===== src/rtl/cla_addsub_pipe.sv =====
// Pipelined carry-lookahead adder/subtractor with a valid/ready handshake.
// Define CLA_OVERFLOW_EN to add the signed-overflow output out_ovf.
module cla_addsub_pipe #(
   parameter int WIDTH  = 64,
   parameter int GROUP  = 4,
   parameter int STAGES = 2
) (
   input  logic             clk,
   input  logic             rst_n,
   input  logic             in_valid,
   output logic             in_ready,
   input  logic             in_sub,
   input  logic [WIDTH-1:0] in_a,
   input  logic [WIDTH-1:0] in_b,
   input  logic             in_ci,
   output logic             out_valid,
   input  logic             out_ready,
   output logic [WIDTH-1:0] out_res,
   output logic             out_co,
   output logic             out_gp,
`ifdef CLA_OVERFLOW_EN
   output logic             out_gg,
   output logic             out_ovf
`else
   output logic             out_gg
`endif
);
   localparam int NG = WIDTH / GROUP;
   localparam int L  = STAGES - 1;

   function automatic int grp_lo(input int s);
      return (s * NG) / STAGES;
   endfunction

   function automatic int stage_of(input int g);
      int r;
      r = 0;
      for (int s = 0; s < STAGES; s++) begin
         if (g >= grp_lo(s)) r = s;
      end
      return r;
   endfunction

   // Bits owned by stage s: the result slice that stage fills in.
   function automatic logic [WIDTH-1:0] stage_mask(input int s);
      logic [WIDTH:0] one;
      logic [WIDTH:0] m;
      one = {{WIDTH{1'b0}}, 1'b1};
      m   = (one << (grp_lo(s + 1) * GROUP)) - (one << (grp_lo(s) * GROUP));
      return m[WIDTH-1:0];
   endfunction

   logic             adv;
   logic [WIDTH-1:0] res_all;

   // Reset forces the pipe to advance so in_ready stays high while rst_n is low.
   assign adv      = ~rst_n | out_ready | ~out_valid;
   assign in_ready = adv;

   for (genvar si = 0; si < STAGES; si++) begin : stg
      localparam int               HI   = grp_lo(si + 1);
      localparam logic [WIDTH-1:0] MASK = stage_mask(si);

      logic             v_in, sub_in, c_in, gp_in, gg_in;
      logic [WIDTH-1:0] a_in, b_in, res_in;
      logic             c_d, gp_d, gg_d;
      logic [WIDTH-1:0] res_d;
      logic             v_q, sub_q, c_q, gp_q, gg_q;
      logic [WIDTH-1:0] res_q;

      if (si == 0) begin : g_head
         assign v_in   = in_valid;
         assign sub_in = in_sub;
         assign a_in   = in_a;
         assign b_in   = in_b ^ {WIDTH{in_sub}};
         assign c_in   = in_ci ^ in_sub;
         assign gp_in  = 1'b1;
         assign gg_in  = 1'b0;
         assign res_in = '0;
      end else begin : g_body
         assign v_in   = stg[si-1].v_q;
         assign sub_in = stg[si-1].sub_q;
         assign a_in   = stg[si-1].g_ab.a_q;
         assign b_in   = stg[si-1].g_ab.b_q;
         assign c_in   = stg[si-1].c_q;
         assign gp_in  = stg[si-1].gp_q;
         assign gg_in  = stg[si-1].gg_q;
         assign res_in = stg[si-1].res_q;
      end

      assign c_d   = grp[HI-1].c_out;
      assign gp_d  = grp[HI-1].gp_run;
      assign gg_d  = grp[HI-1].gg_run;
      assign res_d = (res_in & ~MASK) | (res_all & MASK);

      // Payload only loads with a valid beat so idle outputs never toggle.
      always_ff @(posedge clk) begin
         if (!rst_n) begin
            v_q   <= 1'b0;
            sub_q <= 1'b0;
            c_q   <= 1'b0;
            gp_q  <= 1'b0;
            gg_q  <= 1'b0;
            res_q <= '0;
         end else if (adv) begin
            v_q <= v_in;
            if (v_in) begin
               sub_q <= sub_in;
               c_q   <= c_d;
               gp_q  <= gp_d;
               gg_q  <= gg_d;
               res_q <= res_d;
            end
         end
      end

      if (si < STAGES - 1) begin : g_ab
         logic [WIDTH-1:0] a_q, b_q;
         always_ff @(posedge clk) begin
            if (adv && v_in) begin
               a_q <= a_in;
               b_q <= b_in;
            end
         end
      end
   end

   for (genvar gi = 0; gi < NG; gi++) begin : grp
      localparam int S     = stage_of(gi);
      localparam bit FIRST = (gi == grp_lo(S));

      logic [GROUP-1:0] a_g, b_g;
      logic             c_grp, gp_prev, gg_prev;
      logic             grp_p, grp_g, c_out, gp_run, gg_run;

      assign a_g = stg[S].a_in[gi*GROUP +: GROUP];
      assign b_g = stg[S].b_in[gi*GROUP +: GROUP];

      if (FIRST) begin : g_cin
         assign c_grp   = stg[S].c_in;
         assign gp_prev = stg[S].gp_in;
         assign gg_prev = stg[S].gg_in;
      end else begin : g_cin
         assign c_grp   = grp[gi-1].c_out;
         assign gp_prev = grp[gi-1].gp_run;
         assign gg_prev = grp[gi-1].gg_run;
      end

      // Each bit carry is formed directly from the group carry-in via prefix P/G.
      for (genvar bi = 0; bi < GROUP; bi++) begin : bit_l
         logic p, g, pp, gpre, ci;
         assign p = a_g[bi] ^ b_g[bi];
         assign g = a_g[bi] & b_g[bi];
         if (bi == 0) begin : g_first
            assign pp   = p;
            assign gpre = g;
            assign ci   = c_grp;
         end else begin : g_next
            assign pp   = bit_l[bi-1].pp & p;
            assign gpre = g | (p & bit_l[bi-1].gpre);
            assign ci   = bit_l[bi-1].gpre | (bit_l[bi-1].pp & c_grp);
         end
         assign res_all[gi*GROUP + bi] = p ^ ci;
      end

      assign grp_p  = bit_l[GROUP-1].pp;
      assign grp_g  = bit_l[GROUP-1].gpre;
      assign c_out  = grp_g | (grp_p & c_grp);
      assign gp_run = grp_p & gp_prev;
      assign gg_run = grp_g | (grp_p & gg_prev);
   end

   assign out_valid = stg[L].v_q;
   assign out_res   = stg[L].res_q;
   assign out_co    = stg[L].c_q ^ stg[L].sub_q;
   assign out_gp    = stg[L].gp_q;
   assign out_gg    = stg[L].gg_q;

`ifdef CLA_OVERFLOW_EN
   logic ovf_q;

   // Overflow is carry-out of the MSB against carry-in to the MSB.
   always_ff @(posedge clk) begin
      if (!rst_n) begin
         ovf_q <= 1'b0;
      end else if (adv && stg[L].v_in) begin
         ovf_q <= grp[NG-1].c_out ^ grp[NG-1].bit_l[GROUP-1].ci;
      end
   end

   assign out_ovf = ovf_q;
`endif

endmodule


===== config.mk =====
export PLATFORM = ihp-sg13g2
export DESIGN_NAME = cla_addsub_pipe
export DESIGN_NICKNAME = d
export VERILOG_FILES = /design/src/rtl/cla_addsub_pipe.sv
export SDC_FILE = /design/constraint.sdc
export NUM_CORES = 1
export LEC_CHECK = 0
export BUFFER_PORTS_ARGS = -buffer_cell sg13g2_buf_2
export CAP_MARGIN = 20
export CORE_ASPECT_RATIO = 2
export CORE_MARGIN = 35
export CORE_UTILIZATION = 46
export DETAILED_ROUTE_END_ITERATION = 10
export GPL_ROUTABILITY_DRIVEN = 0
export HOLD_SLACK_MARGIN = 0.03
export PLACE_DENSITY = 0.68
export SLEW_MARGIN = 20
export SYNTH_ARGS = -nofsm -noshare
export SYNTH_HDL_FRONTEND = slang
export SYNTH_SLANG_ARGS = --single-unit

===== constraint.sdc =====
create_clock -name clk -period 1.9 [get_ports clk]
set_clock_uncertainty 0.2 [all_clocks]
set_input_delay 0.19 -clock clk [delete_from_list [all_inputs] [get_ports clk]]
set_output_delay 0.19 -clock clk [all_outputs]
set_load 0.02 [all_outputs]

=== Word-level counts from Yosys, hierarchy flattened ===
Cells that the tools add are included.

* Register bits after elaboration: 234
* Input bits: 134
* Word-level logic and storage cells: 534

* Bitwise operators: 517
* Reduce and logical (&&, ||, !) cells: 3

{| class="wikitable"
|+ Operators with widths
! operator !! count
|-
| $and A1 B1 Y1 || 254
|-
| $xor A1 B1 Y1 || 130
|-
| $or A1 B1 Y1 || 129
|-
| $or A32 B64 Y64 || 1
|-
| $xor A64 B64 Y64 || 1
|-
| $reduce_and A2 Y1 || 2
|-
| $not A1 Y1 || 2
|-
| $logic_and A1 B1 Y1 || 1
|}

=== Longest topological paths before layout ===
Gate-level depths: netlist of run 1.

* Depth after elaboration: 24
* Depth in mapped cells: 15
* Mapped depth without buffers: 10

=== Worst setup path before layout of run 1 ===
No wires, ideal clock.

* Path kind: flip-flop to flip-flop
* Start point: register stg[0].g_ab.b_q[36]
* End point: register stg[1].res_q[59] (netlist: out_res[59])
* Library setup time: 121 ps
* Data arrival time: 1629 ps
* Setup slack: -50 ps
* Stages on the path, launching flop included: 13
* Buffers on the path: 2
* Cell sequence: dfrbpq_1 > buf_8 > xnor2_1 > or4_2 > nor2_2 > a221oi_1 > buf_4 > nor4_2 > nor3_2 > o21ai_1 > a21oi_2 > or4_1 > nand3_1

* Cells in the longest elaborated chain, start to end: 20
* Elaborated cells between the ends (all ways): 25
* Classes of those cells: 25 x bitwise

{| class="wikitable"
|+ RTL lines
! what !! line !! RTL
|-
| start: declaration || 118 || <nowiki>logic [WIDTH-1:0] a_q, b_q;</nowiki>
|-
| start signal: assignment || 122 || <nowiki>b_q <= b_in;</nowiki>
|-
| $and A1 B1 Y1 || 153 || <nowiki>assign g = a_g[bi] & b_g[bi];</nowiki>
|-
| $and A1 B1 Y1 || 160 || <nowiki>assign gpre = g | (p & bit_l[bi-1].gpre);</nowiki>
|-
| $or A1 B1 Y1 || 160 ||
|-
| $and A1 B1 Y1 || 160 ||
|-
| $or A1 B1 Y1 || 160 ||
|-
| $and A1 B1 Y1 || 160 ||
|-
| $or A1 B1 Y1 || 160 ||
|-
| $or A1 B1 Y1 (*) || 168 || <nowiki>assign c_out = grp_g | (grp_p & c_grp);</nowiki>
|-
| [4 not listed] || -- ||
|-
| $and A1 B1 Y1 (*) || 168 ||
|-
| $or A1 B1 Y1 (*) || 168 ||
|-
| $and A1 B1 Y1 (*) || 168 ||
|-
| $or A1 B1 Y1 (*) || 168 ||
|-
| $and A1 B1 Y1 (*) || 161 || <nowiki>assign ci = bit_l[bi-1].gpre | (bit_l[bi-1].pp & c_grp);</nowiki>
|-
| $or A1 B1 Y1 (*) || 161 ||
|-
| $xor A1 B1 Y1 (*) || 163 || <nowiki>assign res_all[gi*GROUP + bi] = p ^ ci;</nowiki>
|-
| $or A32 B64 Y64 (*) || 94 || <nowiki>assign res_d = (res_in & ~MASK) | (res_all & MASK);</nowiki>
|-
| end signal: assignment || 112 || <nowiki>res_q <= res_d;</nowiki>
|-
| end: declaration || 69 || <nowiki>logic [WIDTH-1:0] res_q;</nowiki>
|}

Mark *: on every way between the ends. The rest lies on a longest branch, timed or not.
A chain may end at the register's enable or synchronous reset.

=== Worst setup path after layout of run 1 ===
* Start point: register stg[0].g_ab.b_q[37]
* End point: register stg[1].res_q[39] (netlist: out_res[39])

* Cells in the longest elaborated chain, start to end: 8
* Elaborated cells between the ends (all ways): 12
* Classes of those cells: 12 x bitwise

{| class="wikitable"
|+ RTL lines
! what !! line !! RTL
|-
| $xor A1 B1 Y1 || 152 || <nowiki>assign p = a_g[bi] ^ b_g[bi];</nowiki>
|-
| $and A1 B1 Y1 || 160 ||
|-
| $or A1 B1 Y1 || 160 ||
|-
| $and A1 B1 Y1 || 160 ||
|-
| $or A1 B1 Y1 || 160 ||
|-
| $or A1 B1 Y1 (*) || 161 ||
|-
| $xor A1 B1 Y1 (*) || 163 ||
|-
| $or A32 B64 Y64 (*) || 94 ||
|}

Marks and branches as above.

==> metrics, run 1 <==
number of global-route vias before repair 12200; initial cell density of the core 0.467; synthesized area per cell 14.4 µm²; worst setup margin -192 ps; Worst Tran Pin Value 313 ps; Remaining Overflow, GRT 0; floorplan die width 223 µm; Cell Area, Placed 26400 µm²; Longest Clk Path Bufs 3; Port Buffer Count 202; I/O pin count 203; top_reg_cell synth dfrbpq_1; DP Wirelength 43.7 mm; num tapcells 0; hold depth 5; Fmax achieved 478 MHz; VDD IR-drop max 0.00977 V; floorplan die height 376 µm; Worst-Skew Late Latency 290 ps; post-synth top area share 0.387; Iter 0 DRT Violations 725; Max H-tree Level 5; leakage power 1170 nW; total wire length after detailed routing 55.9 mm; flip-flop and latch count after synthesis 170; CP Class flip-flop to flip-flop; Area contributors post-synth dfrbpq_1, xnor2_1, nand2_1, o21ai_1, a21oi_1; per-cell routed wire length 24.1 µm; # nets final 2444; Top cell by count, worst path buf_1; Clock power frac 0.386; internal cell power 10.3 mW; Psw 3.02 mW; critical path buffer and inverter count 13; fin crit share 1.10; final period demand of the worst path 2090 ps; number of diodes added for antenna fixing 0; status finished with violations; proportion of power drawn by flip-flops and latches 0.408; routed vias 12700; total number of yosys warnings 1; RSZ-0062 raised after global routing true; largest fanout on the critical path 5; wire length on Metal4 2.70 mm; Seq/Total Area, Yosys 0.387; kind of cell with the highest combined delay on the critical path buffers and inverters; Gate power share 0.206; nature of the critical path endpoint flip-flop; cts bufs inserted 49; number of max-cap violations 0; clock slew at the register clock pins of the worst setup and hold paths 20 ps; fraction of final layout cells with drive strength greater than 1 0.168; most used cells in the layout excluding fill and tap cells buf_1, buf_2, nand2_1, tiehi, dfrbpq_1; total power density per cell area 433 nW/µm²; Setup-failing EPs final 24; clock tree from TritonCTS done; vias per cell 5.47; most common cell after layout, fill and taps aside buf_1; Metal2 Routed Length 30.7 mm; critical path depth in cells 20; antenna-violating nets left 0; slew margin rel. 0.875; number of placement rows 80; max incr delay on CP 200 ps; antenna violations before repair 0; core utilization of the finished layout 0.668; arrival time of data at the critical path endpoint 2060 ps; CTS Sinks 170; cell area after synthesis 21500 µm²; floorplan die area 83900 µm²; Final Max Slew Viols 0; synth unique cells 42; instance count of the mapped netlist 1496; placeable core area 46200 µm²; maximum number of pins on one net before global-route repair 17; final hold viol count 0; Metal3 WL post-DR 22.5 mm; class of the tightest hold or removal check primary input to flip-flop; Root Driver buf_16; max-fanout violation count 1; first-pass GRT wire length 83.1 mm; depth of the worst register-to-register path 20; CP Data Required Time 1860 ps; area grow syn2layout 43.1%; number of remaining DRC errors 0; number of iterations in the first detailed-routing pass 5; multi-input combinational cell area 12000 µm²; library cell contributing the largest single delay on the critical path a221oi_1; leading area contributor after synthesis dfrbpq_1; final non-filler cell area 30800 µm²; area used by sequential logic in the layout 8340 µm²; critical path cell sequence nand3_1 > a221oi_1 > buf_1 > buf_1 > buf_1 > buf_1 > buf_1 > buf_1 > buf_1 > buf_1 > buf_1 > buf_1 > buf_1 > buf_1 > buf_1 > a221oi_1 > xnor2_1 > nor2_2 > a21oi_1 > nor2_1; number of fill cells 2351; GRT Util Overall 0.0859; sort of element at the start of the critical path flip-flop; fraction of power spent switching nets 0.226; violated checks fanout limit, setup timing
==> cell type report <==
type | count | share of cell area
repair buffers | 711 | 0.217
inverters | 49 | 0.00900
clock buffers | 49 | 0.0721
tie cells | 170 | 0.0400
multi-input cells | 1159 | 0.389
clock inverters | 10 | 0.00176
flip-flops and latches | 170 | 0.271
==> final timing paths <==
check / slack (ps) / endpoint / start
setup reg to reg: -190 / out_res[39] / stg[0].g_ab.b_q[37]
setup / recovery: -190 / out_res[39] / stg[0].g_ab.b_q[37]
hold / removal: 70 / stg[0].res_q[31] / in_a[30]
hold reg to reg: 90 / stg[0].res_q[19] / stg[0].res_q[19]
==> sequential cells by signal, summed over array words and instances, names as in the netlist <==
| signal | cells |
|---|---|
| grp.bit_l.ci | 1 |
| grp.gg_prev | 1 |
| grp.gp_prev | 1 |
| out_gg | 1 |
| out_gp | 1 |
| out_res | 64 |
| out_valid | 1 |
| stg.c_q | 1 |
| stg.g_ab.a_q | 32 |
| stg.g_ab.b_q | 32 |
| stg.res_q | 32 |
| stg.sub_q | 2 |
| stg.v_q | 1 |
==> cell families after synthesis <==
| kind of cell | after synthesis | synth area share |
|---|---|---|
| buffers and inverters | 166 | 0.0663 |
| AND/OR/NAND/NOR | 607 | 0.242 |
| multiplexers | 35 | 0.0295 |
| other | 1 | 0.000337 |
| XOR/XNOR | 181 | 0.122 |
| flip-flops | 170 | 0.387 |
| AO/OA/AOI/OAI | 336 | 0.153 |
==> worst min-delay path, cell delays in order <==
cell and delay, ps:
buf_2 70, nor2_1 40, a21oi_1 70, a22oi_1 70
nand3_1 50
==> power groups by stage <==
stage          sequential (mW)  combinational (mW)  clock, mW
2_1_floorplan             5.49                1.51          0
3_5_place_dp              5.48                2.40          0
6_report                  5.45                2.75       5.16
3_3_place_gp              5.46                2.35          0
5_1_grt                   5.48                3.03       5.37
4_1_cts                   5.45                2.58       5.19
==> layer usage <==
metal,GRT usage,share of wire
Metal4,0.00326,0.048
Metal3,0.126,0.40
Metal2,0.223,0.55
Metal5,0,0.00030
==> through the flow <==
| stage | hold slack [ps] | setup TNS (ps) | power [mW] | setup WS, ps | cells |
|---|---|---|---|---|---|
| 4_1_cts | 31.1 | -652 | 13.2 | -94.1 | 2286 |
| 3_3_place_gp | 77.6 | -8410 | 7.81 | -324 | 2116 |
| 2_1_floorplan | 66.4 | 0 | 7.00 | 4.66 | 1665 |
| 6_report | 67.1 | -2690 | 13.4 | -192 | 2318 |
| 5_1_grt | 68.2 | -6820 | 13.9 | -372 | 2318 |
| 3_5_place_dp | 80.5 | -13600 | 7.87 | -501 | 2119 |
==> synthesized netlist by cell type, drive strengths merged, types with 13 or more instances <==
| master | count |
|---|---|
| nand2 | 220 |
| dfrbpq | 170 |
| o21ai | 143 |
| a21oi | 128 |
| xnor2 | 122 |
| buf | 117 |
| nor2 | 96 |
| nand3 | 66 |
| xor2 | 59 |
| inv | 49 |
| nor3 | 41 |
| mux2 | 35 |
| nand2b | 33 |
| and2 | 28 |
| a22oi | 24 |
| or2 | 24 |
| nor2b | 23 |
| a21o | 22 |
| a221oi | 19 |
| nand4 | 17 |
| nand3b | 13 |
==> what timing repair did <==
action | 4_1_cts | 5_1_grt
hold buffers | 69 | 0
setup buffers | 39 | 39
gates resized for setup | 16 | 64
endpoints found under the hold margin | 76 | 0
pin swaps | 26 | 76
setup endpoints to repair | 44 | 72
Power figures use the tool's default switching activity.
==> inputs of run 2 (changes only) <==
--- a/config.mk
+++ b/config.mk
@@ -9,11 +9,12 @@
 export CAP_MARGIN = 20
 export CORE_ASPECT_RATIO = 2
 export CORE_MARGIN = 35
-export CORE_UTILIZATION = 46
+export CORE_UTILIZATION = 51
 export DETAILED_ROUTE_END_ITERATION = 10
 export GPL_ROUTABILITY_DRIVEN = 0
 export HOLD_SLACK_MARGIN = 0.03
-export PLACE_DENSITY = 0.68
+export PLACE_DENSITY = 0.74
+export RECOVER_POWER = 50
 export SLEW_MARGIN = 20
 export SYNTH_ARGS = -nofsm -noshare
 export SYNTH_HDL_FRONTEND = slang
==> metrics, run 2 (same netlist as run 1, synthesis figures left out) <==
Root Driver buf_16; Psw 3.04 mW (+0.59%); library cell contributing the largest single delay on the critical path or4_2; maximum number of pins on one net before global-route repair 17 (unchanged); class of the tightest hold or removal check primary input to flip-flop; final non-filler cell area 30200 µm² (-2.2%); number of placement rows 76 (-5.0%); Setup TNS -3220 ps (-531 ps); vias per cell 5.68 (+3.8%); Gate power share 0.202 (-0.004); cts bufs inserted 49 (unchanged); most common cell after layout, fill and taps aside buf_1; Setup-failing EPs final 42 (+75%); antenna violations before repair 0 (unchanged); CP Class flip-flop to flip-flop; Cell Area, Placed 26300 µm² (-0.69%); number of remaining DRC errors 0 (unchanged); fraction of final layout cells with drive strength greater than 1 0.133 (-0.0355); most used cells in the layout excluding fill and tap cells buf_1, nand2_1, tiehi, buf_2, dfrbpq_1; CP Data Required Time 1860 ps (about the same); slew margin rel. 0.884 (+0.00837); Worst Tran Pin Value 292 ps (-21.0 ps); Min Hold Slack 63.7 ps (-3.43 ps); floorplan die height 361 µm (-4.1%); number of max-cap violations 0 (unchanged); initial cell density of the core 0.517 (+0.0506); I/O pin count 203 (unchanged); worst setup margin -220 ps (-27.7 ps); violated checks fanout limit, setup timing; nature of the critical path endpoint flip-flop; final period demand of the worst path 2120 ps (+27.7 ps); Clock power frac 0.387 (about the same); total power density per cell area 441 nW/µm² (+1.7%); final hold viol count 0 (unchanged); largest fanout on the critical path 5 (unchanged); clock tree from TritonCTS done; DP Wirelength 43.2 mm (-1.0%); Port Buffer Count 202 (unchanged); arrival time of data at the critical path endpoint 2080 ps (+20 ps); fraction of power spent switching nets 0.228 (+0.00243); max-fanout violation count 1 (unchanged); number of diodes added for antenna fixing 0 (unchanged); Max H-tree Level 5 (unchanged); Fmax achieved 472 MHz (-1.3%); proportion of power drawn by flip-flops and latches 0.411 (+0.003); area grow syn2layout 40.0%; num tapcells 0 (unchanged); VDD IR-drop max 0.00783 V (-20%); per-cell routed wire length 25.0 µm (+3.8%); floorplan die width 215 µm (-3.5%); floorplan die area 77700 µm² (-7.4%); Longest Clk Path Bufs 3 (unchanged); sort of element at the start of the critical path flip-flop; # nets final 2401 (-1.8%); GRT Util Overall 0.0929 (+0.00701); max incr delay on CP 250 ps (+50 ps); clock slew at the register clock pins of the worst setup and hold paths 20 ps (about the same); Remaining Overflow, GRT 0 (unchanged); RSZ-0062 raised after global routing true; critical path buffer and inverter count 5 (-8); antenna-violating nets left 0 (unchanged); Final Max Slew Viols 0 (unchanged); total wire length after detailed routing 56.9 mm (+1.9%); kind of cell with the highest combined delay on the critical path simple AND/OR/NAND/NOR gates; Top cell by count, worst path buf_2; Worst-Skew Late Latency 290 ps (about the same); number of iterations in the first detailed-routing pass 5 (unchanged); first-pass GRT wire length 83.2 mm (+0.11%); fin crit share 1.12 (+0.0146); critical path cell sequence buf_2 > xnor2_1 > or4_2 > nor2_2 > a221oi_1 > buf_2 > nor4_2 > buf_8 > nor3_2 > buf_2 > buf_1 > o21ai_1 > xnor2_1 > nor2_1 > nor3_1; leakage power 940 nW (-20%); routed vias 12900 (+1.9%); placeable core area 41600 µm² (-9.8%); CTS Sinks 170 (unchanged); internal cell power 10.3 mW (-0.79%); Iter 0 DRT Violations 877 (+21%); number of flip-flops in the largest register 64 (unchanged); status finished with violations; number of global-route vias before repair 12100 (-0.54%); Final Total Pwr 13.3 mW (-0.48%)
==> run 2: changes by cell type in the layout (fill, tap and decap cells not counted), moves of 4 or more <==
| cell | previous run | this run |
|---|---|---|
| buf_4 | 7 | 2 |
| a21oi_2 | 17 | 13 |
| inv_2 | 0 | 4 |
| buf_2 | 248 | 170 |
| a21oi_1 | 111 | 115 |
| buf_1 | 367 | 413 |
==> run 2: worst paths after layout <==
kind | from | to | slack, ps | depth (start not counted)
max | stg[0].g_ab.b_q[38] | out_res[55] | -220 | 15
min | in_a[30] | grp[8].bit_l[0].ci | 60 | 4
min reg2reg | out_res[42] | out_res[42] | 80 | 2
max reg2reg | stg[0].g_ab.b_q[38] | out_res[55] | -220 | 15
==> run 2: worst reg2reg max path, stage by stage, from the launching register on <==
cell and delay [ps]:
dfrbpq_2 180, buf_2 70, xnor2_1 110, or4_2 250, nor2_2 80, a221oi_1 80, buf_2 130, nor4_2 140
buf_8 130, nor3_2 50, buf_2 110, buf_1 80, o21ai_1 130, xnor2_1 120, nor2_1 50, nor3_1 70
==> run 2: area by class of cell <==
class                           instances  area, µm²
Multi-Input combinational cell       1159      12000
Fill cell                            1973      11500
Sequential cell                       170       8350
Timing Repair Buffer                  668       6050
Clock buffer                           49       2220
Tie cell                              170       1230
Inverter                               49        279
Clock inverter                         10       54.4
==> run 2: repair_timing <==
item	CTS	global route
resized for setup	26	51
hold buffers	69	0
hold endpoints to repair	72	0
pin swaps	41	55
setup buffers	22	35
endpoints found under the setup margin	25	60
==> run 2: per-stage QoR <==
step | utilization | cells | worst slack, ps
2_1_floorplan | - | 1665 | 4.66
3_3_place_gp | 0.631 | 2106 | -318
3_5_place_dp | 0.631 | 2106 | -328
4_1_cts | 0.719 | 2253 | -136
5_1_grt | 0.724 | 2275 | -315
6_report | 0.724 | 2275 | -220
==> run 2: power by group through the flow <==
stage	Combinational, mW	Sequential (mW)	Clock [mW]
after floorplan	1.51	5.49	0
after global placement	2.28	5.47	0
after detailed placement	2.34	5.48	0
after CTS	2.55	5.45	5.17
after global routing	2.93	5.49	5.35
final	2.69	5.47	5.14
==> run 2: layer usage <==
layer	vias up	wire length (µm)	global-route usage
Metal1	6588	-	-
Metal2	5804	31300	0.248
Metal3	527	22300	0.131
Metal4	9	3280	0.00374
Metal5	-	67	0
==> inputs of run 3 (changes only) <==
--- a/config.mk
+++ b/config.mk
@@ -13,7 +13,7 @@
 export DETAILED_ROUTE_END_ITERATION = 10
 export GPL_ROUTABILITY_DRIVEN = 0
 export HOLD_SLACK_MARGIN = 0.03
-export PLACE_DENSITY = 0.74
+export PLACE_DENSITY = 0.71
 export RECOVER_POWER = 50
 export SLEW_MARGIN = 20
 export SYNTH_ARGS = -nofsm -noshare
==> constraint.sdc (replaced) <==
create_clock -name clk -period 2.5 [get_ports clk]
set_clock_uncertainty 0.2 [all_clocks]
set_input_delay 0.25 -clock clk [delete_from_list [all_inputs] [get_ports clk]]
set_output_delay 0.25 -clock clk [all_outputs]
set_load 0.02 [all_outputs]
==> metrics, run 3 (same netlist as run 1, synthesis figures left out) <==
number of iterations in the first detailed-routing pass 4 (-1); floorplan die height 361 µm (unchanged); final hold viol count 0 (unchanged); Worst Tran Pin Value 441 ps (+150 ps); total power density per cell area 351 nW/µm² (-20%); final period demand of the worst path 2300 ps (+184 ps); Root Driver buf_16; post-CTS sizing 0 (-100%); number of placement rows 76 (unchanged); critical path cell sequence xnor2_1 > or4_2 > nor2_2 > a221oi_1 > buf_2 > nor4_2 > nor3_2 > o21ai_1 > a21oi_2 > or4_1 > nand3_1; core utilization of the finished layout 0.662 (-0.0623); placeable core area 41600 µm² (unchanged); total wire length after detailed routing 50.6 mm (-11%); cts bufs inserted 49 (unchanged); nature of the critical path endpoint flip-flop; Longest Clk Path Bufs 3 (unchanged); violated checks fanout limit; number of max-cap violations 0 (unchanged); number of remaining DRC errors 0 (unchanged); DP Wirelength 41.2 mm (-4.6%); RSZ-0062 raised after global routing false; VDD IR-drop max 0.00564 V (-28%); number of diodes added for antenna fixing 0 (unchanged); floorplan die width 215 µm (unchanged); number of global-route vias before repair 11100 (-7.8%); leakage power 1060 nW (+12%); Worst-Skew Late Latency 290 ps (about the same); num tapcells 0 (unchanged); area used by sequential logic in the layout 8330 µm² (-0.22%); Fmax achieved 434 MHz (-8.0%); Max H-tree Level 5 (unchanged); sort of element at the start of the critical path flip-flop; CTS Sinks 170 (unchanged); number of flip-flops in the largest register 64 (unchanged); slew margin rel. 0.824 (-0.0597); vias per cell 5.63 (-0.85%); multi-input combinational cell area 11800 µm² (-1.7%); fin crit share 0.922 (-0.194); per-cell routed wire length 25.4 µm (+1.5%); Iter 0 DRT Violations 580 (-34%); Port Buffer Count 202 (unchanged); most common cell after layout, fill and taps aside nand2_1; area grow syn2layout 28.0%; clock tree from TritonCTS done; Remaining Overflow, GRT 0 (unchanged); GRT Util Overall 0.0853 (-0.00756); # nets final 2118 (-12%); number of fill cells 2153 (+9.1%); first-pass GRT wire length 76.7 mm (-7.7%); Setup-failing EPs final 0 (-100%); arrival time of data at the critical path endpoint 2270 ps (+190 ps); CP Class flip-flop to flip-flop; Final Max Slew Viols 0 (unchanged); antenna-violating nets left 0 (unchanged); largest fanout on the critical path 5 (unchanged); max incr delay on CP 330 ps (+80 ps); antenna violations before repair 0 (unchanged); floorplan die area 77700 µm² (unchanged); I/O pin count 203 (unchanged); clock slew at the register clock pins of the worst setup and hold paths 20 ps (about the same); CP Data Required Time 2470 ps (+610 ps); library cell contributing the largest single delay on the critical path nor4_2; routed vias 11200 (-13%); class of the tightest hold or removal check primary input to flip-flop; most used cells in the layout excluding fill and tap cells nand2_1, buf_1, dfrbpq_1, tiehi, o21ai_1; status finished with violations; max-fanout violation count 1 (unchanged); Setup TNS 0 ps (+3220 ps); maximum number of pins on one net before global-route repair 17 (unchanged); fraction of final layout cells with drive strength greater than 1 0.104 (-0.0288); initial cell density of the core 0.517 (unchanged)
[run 3: cell types whose count changed in the layout (fill, tap and decap cells not counted), moves of 7 or more]
cell      change
buf_1       -237
buf_2        -29
buf_8        -11
dfrbpq_1     +10
dfrbpq_2     -10
a21oi_1       +9
a21oi_2       -9
nor2_1        +8
nor2_2        -8
nor3_1        +7
nor3_2        -7
[run 3: area by class of cell]
| cell class | instances | share of cell area |
|---|---|---|
| repair buffers | 385 | 0.134 |
| clock inverters | 10 | 0.00197 |
| inverters | 49 | 0.00974 |
| tie cells | 170 | 0.0447 |
| clock buffers | 49 | 0.0806 |
| flip-flops and latches | 170 | 0.302 |
| multi-input cells | 1159 | 0.427 |
[run 3: routing by layer]
layer   track usage  part of all wire  vias up  wire, µm
Metal3        0.130              0.42      226     21400
Metal1            -                 -     6016         -
Metal4     0.000715             0.028        0      1400
Metal2        0.219              0.55     4982     27800
Metal5            0                 0        -         0
[run 3: critical path: cells and delay by family, from the launching register on]
kind	cells	cell delay, ps
AO/OA/AOI/OAI	3	400
XOR/XNOR	1	160
buffers and inverters	1	120
flip-flops	1	210
AND/OR/NAND/NOR	6	1100
[run 3: worst paths after layout]
path	startpoint	to	slack [ps]	cells after the start
setup / recovery	stg[0].g_ab.b_q[37]	out_res[59]	200	11
hold / removal	rst_n	stg[0].v_q	80	3
setup reg to reg	stg[0].g_ab.b_q[37]	out_res[59]	200	11
hold reg to reg	out_res[53]	out_res[53]	80	2
[run 3: stage by stage]
step | hold slack [ps] | setup slack, ps | cells | total power, mW | instance area, µm²
2_1_floorplan | 66.4 | 514 | 1665 | 5.32 | 22800
3_3_place_gp | 78.5 | 118 | 1864 | 5.69 | 24300
3_5_place_dp | 79.5 | 68.2 | 1864 | 5.73 | 24300
4_1_cts | 41.3 | 78.5 | 1989 | 9.72 | 27700
5_1_grt | 69.5 | 49.6 | 1992 | 10.0 | 27600
6_report | 77.7 | 196 | 1992 | 9.69 | 27600
[run 3: repair_timing]
action                                 CTS  global route
setup endpoints to repair                0             8
hold buffers                            66             0
endpoints found under the hold margin   66             0
setup buffers                            0             3
[run 3: report_power, final]
part,total (mW),internal (mW),switching [mW]
Combinational,1.61,0.701,0.905
Sequential,4.18,4.02,0.159
Clock,3.91,2.85,1.06
Total,9.69,7.57,2.12
